`src/rtl/wm_pkg.sv`:
```
// Shared types for the washing-machine cycle controller: drum/valve state
// encodings, program-select values and the wash-length multiplier.
package wm_pkg;

   // State encodings are decoded directly by the drum/valve drivers.
   typedef enum logic [2:0] {
      ST_IDLE  = 3'd0,
      ST_FILL  = 3'd1,
      ST_WASH  = 3'd2,
      ST_RINSE = 3'd3,
      ST_SPIN  = 3'd4,
      ST_DONE  = 3'd5
   } state_e;

   typedef enum logic [1:0] {
      MODE_QUICK  = 2'd0,
      MODE_NORMAL = 2'd1,
      MODE_HEAVY  = 2'd2,
      MODE_RSVD   = 2'd3
   } mode_e;

   // Wash length multiplier; the unused selector value runs as normal.
   function automatic int unsigned wash_mult(input mode_e m);
      case (m)
         MODE_QUICK: return 1;
         MODE_HEAVY: return 3;
         default:    return 2;
      endcase
   endfunction

endpackage

```
`src/rtl/wm_cycle_ctrl_if.sv`:
```
// Panel-to-controller bundle: coin/lid/program inputs and the registered
// status outputs that feed the drum and valve drivers.
interface wm_cycle_ctrl_if #(
   parameter int CNT_W = 8
) ();
   logic             coin;
   logic             lid_open;
   logic             second_wash;
   logic [1:0]       mode;
   logic [2:0]       state;
   logic [CNT_W-1:0] time_left;
   logic [3:0]       credit;
   logic             door_lock;
   logic             paused;
   logic             done;

   // Panel side: drives the inputs, observes the status.
   modport master (
      output coin, lid_open, second_wash, mode,
      input  state, time_left, credit, door_lock, paused, done
   );

   // Controller side.
   modport slave (
      input  coin, lid_open, second_wash, mode,
      output state, time_left, credit, door_lock, paused, done
   );
endinterface

```
`src/rtl/wm_phase_timer.sv`:
```
// Phase down-counter: load has priority, otherwise counts down once per
// enabled cycle and parks at zero. zero_o flags the final cycle of a phase.
module wm_phase_timer #(
   parameter int CNT_W = 8
) (
   input  logic             clk,
   input  logic             rst,
   input  logic             load_i,
   input  logic [CNT_W-1:0] load_val_i,
   input  logic             en_i,
   output logic [CNT_W-1:0] count_o,
   output logic             zero_o
);
   logic [CNT_W-1:0] count_q, count_d;

   // Next count: reload on phase entry, otherwise decrement when enabled.
   always_comb begin
      count_d = count_q;
      if (load_i)
         count_d = load_val_i;
      else if (en_i && count_q != '0)
         count_d = count_q - CNT_W'(1);
   end

   // Count register.
   always_ff @(posedge clk) begin
      if (rst)
         count_q <= '0;
      else
         count_q <= count_d;
   end

   assign count_o = count_q;
   assign zero_o  = (count_q == '0);
endmodule

```
`src/rtl/wm_cycle_ctrl.sv`:
```
// Coin-operated washer controller: accumulates credit, then runs
// FILL -> WASH -> RINSE (-> WASH ...) -> SPIN -> DONE with a lid interlock
// that freezes the run while the lid is open.
module wm_cycle_ctrl
   import wm_pkg::*;
#(
   parameter int CNT_W     = 8,
   parameter int PRICE     = 2,
   parameter int FILL_T    = 4,
   parameter int WASH_T    = 8,
   parameter int RINSE_T   = 6,
   parameter int SPIN_T    = 5,
   parameter int MAX_EXTRA = 3
) (
   input  logic          clk,
   input  logic          rst,
   wm_cycle_ctrl_if.slave bus
);
   localparam logic [3:0] PRICE_C = 4'(PRICE);
   localparam int         EXW     = (MAX_EXTRA < 1) ? 1 : $clog2(MAX_EXTRA + 1);

   state_e           state_q, state_d;
   mode_e            mode_q, mode_d;
   logic [3:0]       credit_q, credit_d, credit_sum;
   logic [EXW-1:0]   extra_q, extra_d;
   logic             paused_q, paused_d;
   logic             lock_q, lock_d;
   logic             done_q, done_d;
   logic             in_run;

   logic             tmr_load, tmr_en, tmr_zero;
   logic [CNT_W-1:0] tmr_val, tmr_count, wash_len;

   // Wash phase reload value for the program latched at start.
   assign wash_len = CNT_W'(WASH_T * wash_mult(mode_q) - 1);
   assign in_run   = state_q inside {ST_FILL, ST_WASH, ST_RINSE, ST_SPIN};

   wm_phase_timer #(.CNT_W(CNT_W)) u_timer (
      .clk       (clk),
      .rst       (rst),
      .load_i    (tmr_load),
      .load_val_i(tmr_val),
      .en_i      (tmr_en),
      .count_o   (tmr_count),
      .zero_o    (tmr_zero)
   );

   // Next-state, credit, pass count and timer control. An open lid blocks
   // both the countdown and the phase exit, so a pause always wins over exit.
   always_comb begin
      state_d    = state_q;
      mode_d     = mode_q;
      credit_d   = credit_q;
      extra_d    = extra_q;
      credit_sum = credit_q;
      tmr_load   = 1'b0;
      tmr_en     = 1'b0;
      tmr_val    = '0;

      case (state_q)
         ST_IDLE: begin
            if (bus.coin && credit_q < PRICE_C)
               credit_sum = credit_q + 4'd1;
            credit_d = credit_sum;
            if (credit_sum == PRICE_C && !bus.lid_open) begin
               state_d  = ST_FILL;
               credit_d = '0;
               mode_d   = mode_e'(bus.mode);
               extra_d  = '0;
               tmr_load = 1'b1;
               tmr_val  = CNT_W'(FILL_T - 1);
            end
         end
         ST_FILL, ST_WASH, ST_RINSE, ST_SPIN: begin
            if (!bus.lid_open) begin
               if (!tmr_zero) begin
                  tmr_en = 1'b1;
               end else begin
                  tmr_load = 1'b1;
                  case (state_q)
                     ST_FILL: begin
                        state_d = ST_WASH;
                        tmr_val = wash_len;
                     end
                     ST_WASH: begin
                        state_d = ST_RINSE;
                        tmr_val = CNT_W'(RINSE_T - 1);
                     end
                     ST_RINSE: begin
                        if (bus.second_wash && extra_q < EXW'(MAX_EXTRA)) begin
                           state_d = ST_WASH;
                           tmr_val = wash_len;
                           extra_d = extra_q + EXW'(1);
                        end else begin
                           state_d = ST_SPIN;
                           tmr_val = CNT_W'(SPIN_T - 1);
                        end
                     end
                     default: begin
                        state_d = ST_DONE;
                        tmr_val = '0;
                     end
                  endcase
               end
            end
         end
         ST_DONE: state_d = ST_IDLE;
         default: state_d = ST_IDLE;
      endcase

      paused_d = in_run && bus.lid_open;
      lock_d   = state_d inside {ST_FILL, ST_WASH, ST_RINSE, ST_SPIN};
      done_d   = (state_d == ST_DONE);
   end

   // Controller registers; reset aborts any run and drops held credit.
   always_ff @(posedge clk) begin
      if (rst) begin
         state_q  <= ST_IDLE;
         mode_q   <= MODE_QUICK;
         credit_q <= '0;
         extra_q  <= '0;
         paused_q <= 1'b0;
         lock_q   <= 1'b0;
         done_q   <= 1'b0;
      end else begin
         state_q  <= state_d;
         mode_q   <= mode_d;
         credit_q <= credit_d;
         extra_q  <= extra_d;
         paused_q <= paused_d;
         lock_q   <= lock_d;
         done_q   <= done_d;
      end
   end

   assign bus.state     = state_q;
   assign bus.time_left = tmr_count;
   assign bus.credit    = credit_q;
   assign bus.door_lock = lock_q;
   assign bus.paused    = paused_q;
   assign bus.done      = done_q;
endmodule

```
`src/flat_wrapper.sv`:
```
// flat-port wrapper written by rule: the top's interface ports become plain ports
module wm_cycle_ctrl_flat import wm_pkg::*;
#(
   parameter int CNT_W     = 8,
   parameter int PRICE     = 2,
   parameter int FILL_T    = 4,
   parameter int WASH_T    = 8,
   parameter int RINSE_T   = 6,
   parameter int SPIN_T    = 5,
   parameter int MAX_EXTRA = 3
)
  (clk, rst, bus_coin, bus_lid_open, bus_second_wash, bus_mode, bus_state, bus_time_left, bus_credit, bus_door_lock, bus_paused, bus_done);
  wm_cycle_ctrl_if #(.CNT_W(CNT_W)) bus_i ();
  input  logic clk;
  input  logic rst;
  input wire logic [$bits(bus_i.coin)-1:0] bus_coin;
  input wire logic [$bits(bus_i.lid_open)-1:0] bus_lid_open;
  input wire logic [$bits(bus_i.second_wash)-1:0] bus_second_wash;
  input wire logic [$bits(bus_i.mode)-1:0] bus_mode;
  output wire logic [$bits(bus_i.state)-1:0] bus_state;
  output wire logic [$bits(bus_i.time_left)-1:0] bus_time_left;
  output wire logic [$bits(bus_i.credit)-1:0] bus_credit;
  output wire logic [$bits(bus_i.door_lock)-1:0] bus_door_lock;
  output wire logic [$bits(bus_i.paused)-1:0] bus_paused;
  output wire logic [$bits(bus_i.done)-1:0] bus_done;
  assign bus_i.coin = bus_coin;
  assign bus_i.lid_open = bus_lid_open;
  assign bus_i.second_wash = bus_second_wash;
  assign bus_i.mode = bus_mode;
  assign bus_state = bus_i.state;
  assign bus_time_left = bus_i.time_left;
  assign bus_credit = bus_i.credit;
  assign bus_door_lock = bus_i.door_lock;
  assign bus_paused = bus_i.paused;
  assign bus_done = bus_i.done;
  wm_cycle_ctrl #(.CNT_W(CNT_W), .PRICE(PRICE), .FILL_T(FILL_T), .WASH_T(WASH_T), .RINSE_T(RINSE_T), .SPIN_T(SPIN_T), .MAX_EXTRA(MAX_EXTRA)) u_core (.clk(clk), .rst(rst), .bus(bus_i));
endmodule
```
`config.mk`:
```
export PLATFORM = asap7
export DESIGN_NAME = wm_cycle_ctrl_flat
export DESIGN_NICKNAME = d
export VERILOG_FILES = /design/src/rtl/wm_pkg.sv /design/src/rtl/wm_cycle_ctrl_if.sv /design/src/rtl/wm_phase_timer.sv /design/src/rtl/wm_cycle_ctrl.sv /design/src/flat_wrapper.sv
export SDC_FILE = /design/constraint.sdc
export NUM_CORES = 1
export LEC_CHECK = 0
export ABC_AREA = 0
export BUFFER_PORTS_ARGS = -buffer_cell BUFx4_ASAP7_75t_R
export CAP_MARGIN = 20
export CELL_PAD_IN_SITES_DETAIL_PLACEMENT = 1
export CELL_PAD_IN_SITES_GLOBAL_PLACEMENT = 2
export CORE_AREA = 1 1 8.3 8.5
export CORNER = BC
export CTS_CLUSTER_DIAMETER = 5
export DETAILED_ROUTE_END_ITERATION = 16
export DIE_AREA = 0 0 9.3 9.5
export GPL_ROUTABILITY_DRIVEN = 0
export PLACE_DENSITY = 0.77
export SETUP_SLACK_MARGIN = 2.0
export SLEW_MARGIN = 40
export SYNTH_ARGS = -nofsm -noshare
export SYNTH_HDL_FRONTEND = slang
export SYNTH_SLANG_ARGS = --single-unit
```
`constraint.sdc`:
```
# times in ps, capacitances in fF
create_clock -name clk -period 265 [get_ports clk]
set_input_delay 0 -clock clk [delete_from_list [all_inputs] [get_ports clk]]
set_output_delay 0 -clock clk [all_outputs]
set_load 2 [all_outputs]
```
### After elaboration in Yosys (flattened, before gate mapping)

Cells that the tools add are included.

* register bits after elaboration: 22
* input port bits: 7
* output and inout port bits: 18
* logic and storage cells: 78

* add/subtract/negate cells: 4
* $lt $le $gt $ge: 2
* equal/unequal tests: 16
* mux-type cells: 31
* reductions and logical operators: 17

Operator list (number)
* two-way mux 8 bit: 5
* one-hot mux 8 bit (3 select lines): 1
* one-hot mux 8 bit (2 select lines): 1
* equality test 3 x 2 -> 1 bit, second input constant: 4
* two-way mux 2 bit: 6
* two-way mux 3 bit: 4
* two-way mux 4 bit: 3
* equality test 3 bit, second input constant: 3
* one-hot mux 3 bit (3 select lines): 1
* zero test 8 bit: 1
* inequality test 2 x 1 -> 1 bit, second input constant: 4
* one-hot mux 2 bit (2 select lines): 2
* nonzero test 4 bit: 2
* nonzero test 8 bit: 1
* subtractor 8 x 1 -> 8 bit, second input constant: 1
* equality test 3 x 1 -> 1 bit, second input constant: 2
* two-way mux 1 bit: 6
* one-hot mux 3 bit (2 select lines): 1
* AND reduction 6 bit: 1
* subtractor 5 x 1 -> 6 bit, second input constant: 1
* logical AND 1 bit: 5
* adder 4 x 1 -> 4 bit, second input constant: 1
* equality test 4 x 2 -> 1 bit, second input constant: 1
* less-than comparator 4 x 2 -> 1 bit, second input constant: 1
* other kinds (11): 12

### Logic depth before layout (Yosys ltp)

Gate-level depths: netlist of the first run.

* depth after elaboration: 10
* depth in mapped cells: 7
* gate-level depth less buffers: 6

### By module

From an unflattened synthesis of the first run, not the netlist that was laid out.

* cell total of the unflattened synthesis: 160
* area, all modules: 19.275 um2

Modules (own cells, without submodules)
* wm_cycle_ctrl: instances 1, cells each 92, area an instance 11.066 um2, seq. area each 3.499 um2
* wm_phase_timer: instances 1, cells each 68, area an instance 8.209 um2, seq. area each 2.333 um2

### Worst setup path before layout of the first run

No wires, ideal clock.

* path type: register -> register
* start: reg u_core.state_q[0], in the netlist u_core.bus.state[0]
* end: reg u_core.lock_q, in the netlist u_core.bus.door_lock
* library setup time: 15.0 ps
* arrival: 185.8 ps
* data required time: 250.0 ps
* slack: 64.2 ps
* cell stages (with the launch flop): 7
* path buffers: 0
* period minus slack after synthesis: 200.8 ps
* cells stage by stage: DFFHQNx1 -> NAND2x1 -> XNOR2x2 -> OA211x2 -> OR3x1 -> XNOR2x1 -> AND2x2

* word-level cells in the longest chain between the ends: 7
* elaborated cells on any way between the ends: 16
* classes of those cells: eq/ne: 8; mux: 5; reduce/logical: 3

RTL lines
* start, declared: RTL line wm_cycle_ctrl.sv:22 `state_e state_q, state_d;`
* start signal, assigned: RTL line wm_cycle_ctrl.sv:127 `state_q <= state_d;`
* equality test 3 x 2 -> 1 bit / equality test 3 x 1 -> 1 bit (equally long branches): RTL line wm_cycle_ctrl.sv:60, wm_cycle_ctrl.sv:80
* one-hot mux 3 bit (3 select lines): RTL line wm_cycle_ctrl.sv:80 `case (state_q)`
* two-way mux 3 bit: RTL line wm_cycle_ctrl.sv:76 `if (!tmr_zero) begin`
* two-way mux 3 bit: RTL line wm_cycle_ctrl.sv:75 `if (!bus.lid_open) begin`
* one-hot mux 3 bit (2 select lines) (*): RTL line wm_cycle_ctrl.sv:60 `case (state_q)`
* equality test 3 x 1 -> 1 bit, or another cell as far along: RTL line wm_cycle_ctrl.sv:112 `lock_d = state_d inside {ST_FILL, ST_WASH, ST_RINSE, ST_SPIN};`
* nonzero test 4 bit (*): RTL line wm_cycle_ctrl.sv:112
* end signal, assigned: RTL line wm_cycle_ctrl.sv:132 `lock_q <= lock_d;`
* end, declared: RTL line wm_cycle_ctrl.sv:27 `logic lock_q, lock_d;`

Mark *: on every way between the ends. The rest lies on a longest branch, timed or not.
A chain may end at the register's enable or synchronous reset.

### Worst setup path in the final report of the first run

* start: reg u_core.credit_q[1], in the netlist u_core.bus.credit[1]
* end: reg u_core.extra_q[1]

* word-level cells in the longest chain between the ends: 8
* elaborated cells on any way between the ends: 9
* classes of those cells: add/sub: 1; order compare: 1; eq/ne: 2; mux: 2; reduce/logical: 3

RTL lines
* start, declared: RTL line wm_cycle_ctrl.sv:24 `logic [3:0] credit_q, credit_d, credit_sum;`
* start signal, assigned: RTL line wm_cycle_ctrl.sv:129 `credit_q <= credit_d;`
* less-than comparator 4 x 2 -> 1 bit: RTL line wm_cycle_ctrl.sv:62 `if (bus.coin && credit_q < PRICE_C)`
* logical AND 1 bit: RTL line wm_cycle_ctrl.sv:62
* two-way mux 4 bit (*): RTL line wm_cycle_ctrl.sv:62
* two-way mux 4 bit (*): RTL line wm_cycle_ctrl.sv:60
* equality test 4 x 2 -> 1 bit (*): RTL line wm_cycle_ctrl.sv:65 `if (credit_sum == PRICE_C && !bus.lid_open) begin`
* logical AND 1 bit (*): RTL line wm_cycle_ctrl.sv:65
* inequality test 2 x 1 -> 1 bit (no line) (*)
* AND reduction 6 bit (no line) (*)
* end signal, assigned: RTL line wm_cycle_ctrl.sv:130 `extra_q <= extra_d;`
* end, declared: RTL line wm_cycle_ctrl.sv:25 `logic [EXW-1:0] extra_q, extra_d;`

Mark *: on every way between the ends. The rest lies on a longest branch, timed or not. The select of a mux whose other input is x is not followed.

==> summary.md, run 1 <==
| Metric | Value |
|---|---|
| CP required | `294 ps` |
| Min-Delay Path Depth | `4` |
| M2 Use GR | `about 12%` |
| Max-cap viol count | `0` |
| Least-Margin Pin Slew | `a little over 70 ps` |
| Die footprint | `88.4 sq um` |
| Die height | `9.50 um` |
| Number of hold violations in the final report | `0` |
| Unique masters post-synth | `33` |
| Reg2reg path depth | `6` |
| Maximum VDD drop | `0.00529 V` |
| Synthesis Warnings | `1` |
| Min-Delay Path Class | `input port to flop` |
| Final worst-path cycle share | `81.5%` |
| DRT antenna net count | `0` |
| Core Util, Final | `a little over two fifths` |
| Setup TNS | `0 ps` |
| Area Growth Syn to Fin | `23.0%` |
| Post-route cell area | `22.3 sq um` |
| Share of layout cells above drive strength 1 | `42.9%` |
| Chip width | `9.30 um` |
| H-tree depth | `1` |
| Outcome | `finished, final reports clean` |
| Drt wl/cell | `1.74 um` |
| Final setup violation count | `0` |
| Global route total overflow | `0` |
| GR Util M4 | `under 10%` |
| CTS buffer count | `3` |
| Num Clock Sinks | `20` |
| Worst Setup End Kind | `flop` |
| Classification of the worst setup path | `flop to flop` |
| CP startpoint kind | `flop` |
| Core area | `52.8 sq um` |
| Static leakage | `14.9 nW` |
| Vias | `1378` |
| Mean Syn Cell Area | `approximately 0.12 sq um` |
| First-pass GRT wire length | `660 um` |
| Dpl cell area | `21.5 sq um` |
| Max Fanout on Critical Path | `8` |
| Clk buf depth | `2` |
| Cells after DPL | `221` |
| PortBufs | `22` |
| Max-slew headroom | `77.8%` |
| Unrepaired setup endpoints after global routing | `no` |
| Total wire length | `roughly 400 um` |
| Vias/cell | `between 5 and 6` |
| Slew Viols, Final | `0` |
| Crit path DAT | `about 250 ps` |
| Pwr dens | `37600 mW/mm^2` |
| Clock slew at reported path FFs | `roughly 28 ps` |
| Post-Syn Area | `around 18 sq um` |
| F_max | `about 4.6 GHz` |
| Detail Placement HPWL | `321 um` |
| Share of the yosys chip area belonging to registers | `32.2%` |
| CTS root buf | `BUFx2` |
| Row Count | `27` |
| Min Tclk post-route | `216 ps` |
| Multi-input gate area | `10.7 sq um` |
| Final Net Count | `~190` |
| TritonCTS clock tree | `done` |
| Post-synth ARST share | `0%` |
| Top_reg_cell synth | `DFFHQNx1` |
| M3 wire len | `205 um` |
| Pin count of the biggest net entering global routing | `15` |
| Pre-antenna DRT Iters | `3` |
| Seq cells post-synth | `20` |
| Post-CTS setup buffer count | `0` |
| Remaining DRCs | `0` |
| M3 GRT Util | `12.9%` |
| GRT Overall Usage | `about 5.9%` |
| N_diodes | `0` |
| FF/Latch Area | `roughly 6 sq um` |
| Worst Skew | `3.16 ps` |
| Num ports | `25` |
| Vias in the first global route | `1456` |
| M4 wire length | `27 um` |
| WL M2 | `158 um` |
| Initial core utilization | `between 30% and 40%` |
| Synthesized instance count | `149` |
| Clock Latency Late Sink | `35 ps` |
| Finished Layout Cells | `231` |
| GRT busiest layer | `M3` |
| DRT iter0 DRCs | `11` |
| Fill count | `about 350` |
[repair_timing]
action	4_1_cts	5_1_grt
endpoints found under the hold margin	7	0
gates resized for setup	0	0
hold buffers	6	0
[cell usage in the layout (no fill, tap or decap), types with 2 or more instances in the layout]
cell       n
OA21x2     6
XNOR2x1    3
AO32x1     5
NAND2x1   13
NOR2x1     5
AO21x1     7
AND2x2    10
INVx1     20
OAI21x1    3
OR2x2      5
AND3x1     7
OR5x1      2
AOI21x1    3
XNOR2x2    4
OR3x1      3
OA211x2    9
BUFx4     22
INVx2      2
AND4x1     3
BUFx2      9
DFFHQNx1  20
TIELOx1    2
AND5x1     2
OAI22x1    2
[sequential cells by signal, summed over array words and instances, names as in the netlist]
signal	flops
u_core.bus.credit	2
u_core.mode_q	2
u_core.bus.state	3
u_core.bus.done	1
u_core.bus.paused	1
u_core.u_timer.count_o	8
u_core.bus.door_lock	1
u_core.extra_q	2
[report_power, final]
| group | total [mW] | switching (mW) | internal [mW] | leakage [nW] |
|---|---|---|---|---|
| clock network | 0.0628 | 0.0383 | 0.0245 | 0.217 |
| logic | 0.551 | 0.262 | 0.290 | 11.4 |
| registers | 0.222 | 0.0464 | 0.176 | 3.28 |
[routing by layer]
metal | vias to the layer above | share of wire [%]
M7 | - | 0
M5 | 0 | 2.2
M1 | 562 | -
M2 | 739 | 39
M4 | 11 | 6.7
M3 | 66 | 51
M6 | 0 | 0
[critical path: stages (launching register included)]
cell,delay [ps]
DFFHQNx1,49
AND2x4,22
XNOR2x1,16
OR5x1,52
AO221x2,39
OAI21x1,10
AND3x2,21
[per-stage QoR]
step	setup slack, ps	power [mW]	hold WS, ps
global placement	49.0	0.773	16.4
finish	49.0	0.837	3.61
global route	43.2	0.868	3.66
floorplan	64.2	0.678	-0.538
CTS	49.3	0.839	3.59
detailed placement	48.2	0.776	16.5
[final timing paths]
check | end | slack (ps) | start
setup / recovery | u_core.extra_q[1] | 49 | u_core.bus.credit[1]
hold reg to reg | u_core.extra_q[1] | 52 | u_core.extra_q[1]
setup reg to reg | u_core.extra_q[1] | 49 | u_core.bus.credit[1]
hold / removal | u_core.extra_q[0] | 4 | rst
[cells by family (layout without fill, tap and decap cells)]
kind of cell,count (synthesis),count (layout),synth area share (%)
AO/OA/AOI/OAI,37,37,23.4
XOR/XNOR,7,7,6.44
buffers and inverters,28,55,8.53
flip-flops,20,20,32.2
other,1,2,0.242
AND/OR/NAND/NOR,56,56,29.1
[layout make-up]
type / count / share of cell area (%)
Inverter: 22 / 4.45
Sequential cell: 20 / 26.2
Multi-Input combinational cell: 100 / 48.0
Clock buffer: 4 / 1.51
Tie cell: 2 / 0.393
Timing Repair Buffer: 29 / 12.4
Tap cell: 54 / 7.07
[synth_stat cells, types with 2 or more instances]
master    count  area, sq um
DFFHQNx1     20         5.83
INVx1        20        0.875
NAND2x1      13         1.14
AND2x2       10        0.875
OA211x2       9         1.05
AND3x1        7        0.612
AO21x1        7        0.612
OA21x2        6        0.612
AO32x1        5        0.583
NOR2x1        5        0.437
OR2x2         5        0.437
BUFx2         4        0.292
XNOR2x2       4        0.642
AND4x1        3        0.306
AOI21x1       3        0.350
OAI21x1       3        0.350
OR3x1         3        0.262
XNOR2x1       3        0.525
AND5x1        2        0.233
INVx2         2        0.117
OAI22x1       2        0.292
OR5x1         2        0.233
Power figures use the tool's default switching activity.
==> run 2: changes to the inputs <==
ABC_AREA = 1   (was 0)
CORE_AREA = 1 1 8.8 9   (was 1 1 8.3 8.5)
DIE_AREA = 0 0 9.8 10   (was 0 0 9.3 9.5)
PLACE_DENSITY = 0.78   (was 0.77)
clock period = 220 ps   (was 265 ps; I/O delays follow)
==> run 2 against run 1 <==
Clock power is 22% higher; flip-flop and latch count stayed put; synthesized area is 17% higher; power is 36% lower; cell area is 17% higher; critical path type unchanged; critical endpoint is now u_core.u_timer.count_o[6]; clock-buffer cell count stayed put; largest power group unchanged.
==> summary.md, run 2 <==
| Metric | Value |
|---|---|
| Outcome | `finished, final reports clean` |
| First-pass GRT wire length | `742 um` |
| N_diodes | `0` |
| Drt wl/cell | `1.58 um` |
| Slew Viols, Final | `0` |
| CTS root buf | `BUFx2` |
| Global route total overflow | `0` |
| Total wire length | `434 um` |
| Vias/cell | `5.44` |
| Cell taking the most area after synthesis | `DFFHQNx1` |
| Row Count | `29` |
| Chip width | `9.80 um` |
| Worst Setup End Kind | `flop` |
| Clock Latency Late Sink | `36 ps` |
| Num Clock Sinks | `20` |
| Mean Syn Cell Area | `~0.12 sq um` |
| Post-Syn Area | `21.2 sq um` |
| Unique masters post-synth | `26` |
| Setup TNS | `0 ps` |
| Dpl cell area | `25.1 sq um` |
| CP required | `246 ps` |
| Area Growth Syn to Fin | `23.1%` |
| Commonest cells post-synth | `31 x INVx1, 20 x DFFHQNx1, 19 x NAND2x1, 18 x AOI21x1, 15 x NOR2x1` |
| Static leakage | `~18 nW` |
| Maximum VDD drop | `0.00332 V` |
| Fill count | `419` |
| CTS buffer count | `3` |
| Number of hold violations in the final report | `0` |
| Crit path DAT | `226 ps` |
| Unrepaired setup endpoints after global routing | `no` |
| PortBufs | `22` |
| WHS | `6.65 ps` |
| Synth area leaders | `DFFHQNx1 27%, AOI21x1 9.9%, NAND2x1 7.8%, NAND2x2 7.6%, INVx1 6.4%` |
| Least-Margin Pin Slew | `around 70 ps` |
| DRT antenna net count | `0` |
| Share of layout cells above drive strength 1 | `38.4%` |
| M3 GRT Util | `a little over an eighth` |
| Vias | `~1500` |
| Die height | `10 um` |
| Post-CTS setup buffer count | `0` |
| Share of the yosys chip area belonging to registers | `roughly 27%` |
| Detail Placement HPWL | `347 um` |
| Pre-antenna DRT Iters | `3` |
| Min Tclk post-route | `201 ps` |
| Seq cells post-synth | `20` |
| Vias in the first global route | `1599` |
| M2 Use GR | `about an eighth` |
| Finished Layout Cells | `274` |
| F_max | `4.99 GHz` |
| Post-route cell area | `26.1 sq um` |
| Top_reg_cell synth | `DFFHQNx1` |
| Synthesized instance count | `180` |
| Total Power | `roughly 0.53 mW` |
| Synthesis Warnings | `1` |
| Most frequent cells in the layout | `31 x INVx1, 22 x BUFx4, 20 x DFFHQNx1` |
| Most common cell after layout, fill and taps aside | `INVx1` |
| Die footprint | `98.0 sq um` |
| Worst Skew | `about 3.2 ps` |
| Max reg flops | `8` |
| Final Net Count | `224` |
| Min-Delay Path Class | `input port to flop` |
| Classification of the worst setup path | `flop to flop` |
| Pin count of the biggest net entering global routing | `12` |
| Num ports | `25` |
| Final worst-path cycle share | `91.2%` |
| GRT busiest layer | `M3` |
| Place WS | `21.1 ps` |
| CP startpoint kind | `flop` |
| GRT Overall Usage | `5.91%` |
| Clk buf depth | `2` |
| Clock slew at reported path FFs | `29 ps` |
| GR Util M4 | `under 10%` |
| Initial core utilization | `35.1%` |
| TritonCTS clock tree | `done` |
| Post-CTS sizing | `0` |
| DRT iter0 DRCs | `38` |
| Core Util, Final | `43.2%` |
| Max-cap viol count | `0` |
| Cells after DPL | `between 200 and 300` |
| Final setup violation count | `0` |
| Pwr dens | `20400 mW/mm^2` |
| H-tree depth | `1` |
| Setup ws final | `19.4 ps` |
| Core area | `between 60 and 70 sq um` |
| Top-count cell post-synth | `INVx1` |
| Post-synth ARST share | `0%` |
| Area share of the leading cell type in the synthesized netlist | `27.5%` |
| Max Fanout on Critical Path | `11` |
| Remaining DRCs | `0` |
| Max-slew headroom | `78.2%` |
| Post-CTS Hold Fix Bufs | `9` |
[run 2: cells by family (layout without fill, tap and decap cells)]
kind of cell	Yosys count	in the layout	share of synthesized area, %
AND/OR/NAND/NOR	68	68	34.4
AO/OA/AOI/OAI	45	45	23.6
buffers and inverters	41	76	10.5
flip-flops	20	20	27.5
XOR/XNOR	5	5	3.78
other	1	2	0.206
[run 2: metal layers]
metal | up-vias | share of wire [%] | wire [um]
M1 | 626 | - | -
M2 | 814 | 40 | 174
M3 | 35 | 53 | 230
M4 | 16 | 3.7 | 16
M5 | 0 | 2.8 | 12
M6 | 0 | 0 | 0
M7 | - | 0 | 0
[run 2: final timing paths]
check | startpoint | end | slack (ps) | depth (start not counted)
worst max-delay path | u_core.bus.credit[0] | u_core.u_timer.count_o[6] | 19 | 9
worst min register to register | u_core.extra_q[1] | u_core.extra_q[1] | 40 | 1
worst max register to register | u_core.bus.credit[0] | u_core.u_timer.count_o[6] | 19 | 9
worst min-delay path | bus_mode[0] | u_core.mode_q[0] | 7 | 4
[run 2: critical path: stages, from the launching register on]
cell and delay [ps]:
DFFHQNx1 49, INVx1 15, AO21x1 23, NAND2x2 11
INVx2 8, NAND2x2 24, NAND2x2 20, NAND2x2 16
OAI21x1 9, AOI21x1 9
[run 2: power by group]
group	internal, mW	total (mW)	switching [mW]
logic	0.120	0.283	0.162
clock network	0.0295	0.0766	0.0471
registers	0.161	0.173	0.0128
[run 2: cell type report]
cell class	instances	area (sq um)	area share [%]
flip-flops and latches	20	5.83	22.3
clock buffers	4	0.335	1.28
well taps	58	1.69	6.47
multi-input cells	118	13.1	50.2
repair buffers	36	3.34	12.8
inverters	36	1.72	6.58
tie cells	2	0.0875	0.335
==> run 3: changes to the inputs <==
ABC_AREA = unset   (was 1)
CORE_AREA = 1 1 8.3 8.5   (was 1 1 8.8 9)
DIE_AREA = 0 0 9.3 9.5   (was 0 0 9.8 10)
PLACE_DENSITY = 0.77   (was 0.78)
SKIP_CTS_REPAIR_TIMING = 1   (was unset)
==> run 3 against run 2 <==
Sequential power rose by 53%; clock-buffer cell count did not move; utilization shrank 0.15 points.
==> summary.md, run 3 (synthesis results as in run 1) <==
| Metric | Value |
|---|---|
| Fill count | `between 300 and 400` |
| Core area | `roughly 53 sq um` |
| Num Clock Sinks | `20` |
| Pwr dens | `44900 mW/mm^2` |
| Most frequent cells in the layout | `22 x BUFx4, 20 x INVx1, 20 x DFFHQNx1` |
| Clock slew at reported path FFs | `29 ps` |
| Crit path max-delay family | `simple AND/OR/NAND/NOR gates` |
| Min-Delay Path Class | `input port to flop` |
| Maximum VDD drop | `0.00648 V` |
| Clock Latency Late Sink | `35 ps` |
| Max reg flops | `8` |
| Clk buf depth | `2` |
| Final setup violation count | `0` |
| Drt wl/cell | `about 1.6 um` |
| Core Util, Final | `43.1%` |
| Remaining DRCs | `0` |
| CP required | `250 ps` |
| Max-cap viol count | `0` |
| Setup TNS | `0 ps` |
| Global route total overflow | `0` |
| Number of hold violations in the final report | `0` |
| Initial core utilization | `34.3%` |
| N_diodes | `0` |
| Max-slew headroom | `79.1%` |
| PortBufs | `22` |
| Vias | `between 1000 and 1500` |
| CTS buffer count | `3` |
| F_max | `4.84 GHz` |
| Slew Viols, Final | `0` |
| Max Fanout on Critical Path | `6` |
| Min Tclk post-route | `slightly above 200 ps` |
| Detail Placement HPWL | `308 um` |
| Total wire length | `380 um` |
| First-pass GRT wire length | `632 um` |
| Least-Margin Pin Slew | `66.9 ps` |
| CP max stage cell | `DFFHQNx1` |
| Worst Setup End Kind | `flop` |
| Die height | `9.50 um` |
| Classification of the worst setup path | `flop to flop` |
| H-tree depth | `1` |
| Crit path DAT | `approximately 240 ps` |
| CTS root buf | `BUFx2` |
| Pre-antenna DRT Iters | `2` |
| Unrepaired setup endpoints after global routing | `no` |
| DRT iter0 DRCs | `58` |
| Buffers & Inverters on Critical Path | `0` |
| Critical-path cell list | `AND2x4, XNOR2x1, OR5x1, AO221x2, OAI21x1, AND3x2` |
| CP startpoint kind | `flop` |
| Share of layout cells above drive strength 1 | `44.5%` |
| Worst Skew | `3.73 ps` |
| Pin count of the biggest net entering global routing | `15` |
| Final worst-path cycle share | `93.9%` |
| Row Count | `27` |
| Area Growth Syn to Fin | `25.4%` |
| GRT Overall Usage | `5.59%` |
| Vias/cell | `5.83` |
| Outcome | `finished, final reports clean` |
| Vias in the first global route | `1381` |
| Slowest stage delay, CP | `49 ps` |
| Static leakage | `15.5 nW` |
| DRT antenna net count | `0` |
| Num ports | `25` |
| TritonCTS clock tree | `done` |
| Chip width | `around 9.3 um` |
| Most common cell after layout, fill and taps aside | `BUFx4` |
| Final Net Count | `190` |
| Die footprint | `88.4 sq um` |
[run 3: worst paths after layout]
path,startpoint,end,slack (ps),cells past startpoint
worst max-delay path,u_core.bus.credit[1],u_core.extra_q[1],13,6
worst min-delay path,rst,u_core.extra_q[0],3,4
worst max register to register,u_core.bus.credit[1],u_core.extra_q[1],13,6
worst min register to register,u_core.extra_q[1],u_core.extra_q[1],52,2
[run 3: layout make-up]
type,instances,area [sq um],share of cell area [%]
repair buffers,34,3.21,14.1
flip-flops and latches,20,5.83,25.7
tie cells,2,0.0875,0.385
multi-input cells,100,10.7,47.0
clock buffers,4,0.335,1.48
inverters,22,0.991,4.36
well taps,54,1.57,6.93
[run 3: metrics by stage]
stage	hold WS, ps	instances	worst slack [ps]	total power, mW	area, sq um
2_1_floorplan	-0.538	150	19.2	0.817	18.2
3_3_place_gp	16.3	226	11.7	0.950	21.9
3_5_place_dp	16.3	226	12.1	0.949	21.9
4_1_cts	-23.9	230	14.0	1.02	22.3
5_1_grt	2.96	236	7.54	1.06	22.7
6_report	2.52	236	13.3	1.02	22.7
[run 3: routing by layer]
metal / track usage, % / wire length [um] / vias up / share of wire [%]
M1: - / - / 571 / -
M2: 11.7 / 154 / 736 / 41
M3: 11.7 / 192 / 57 / 51
M4: 2.02 / 23 / 11 / 6.1
M5: 1.57 / 10 / 0 / 2.6
M6: 0 / 0 / 0 / 0
M7: 0 / 0 / - / 0
[run 3: tightest hold or removal path: cells and delay by family]
kind                   cells  cell delay, ps
buffers and inverters      3              44
AO/OA/AOI/OAI              1               7
[run 3: report_power, final]
group | switching (mW) | leakage (nW) | internal (mW)
combinational | 0.316 | 12.0 | 0.365
clock | 0.0460 | 0.217 | 0.0295
sequential | 0.0520 | 3.28 | 0.212
total | 0.414 | 15.5 | 0.606
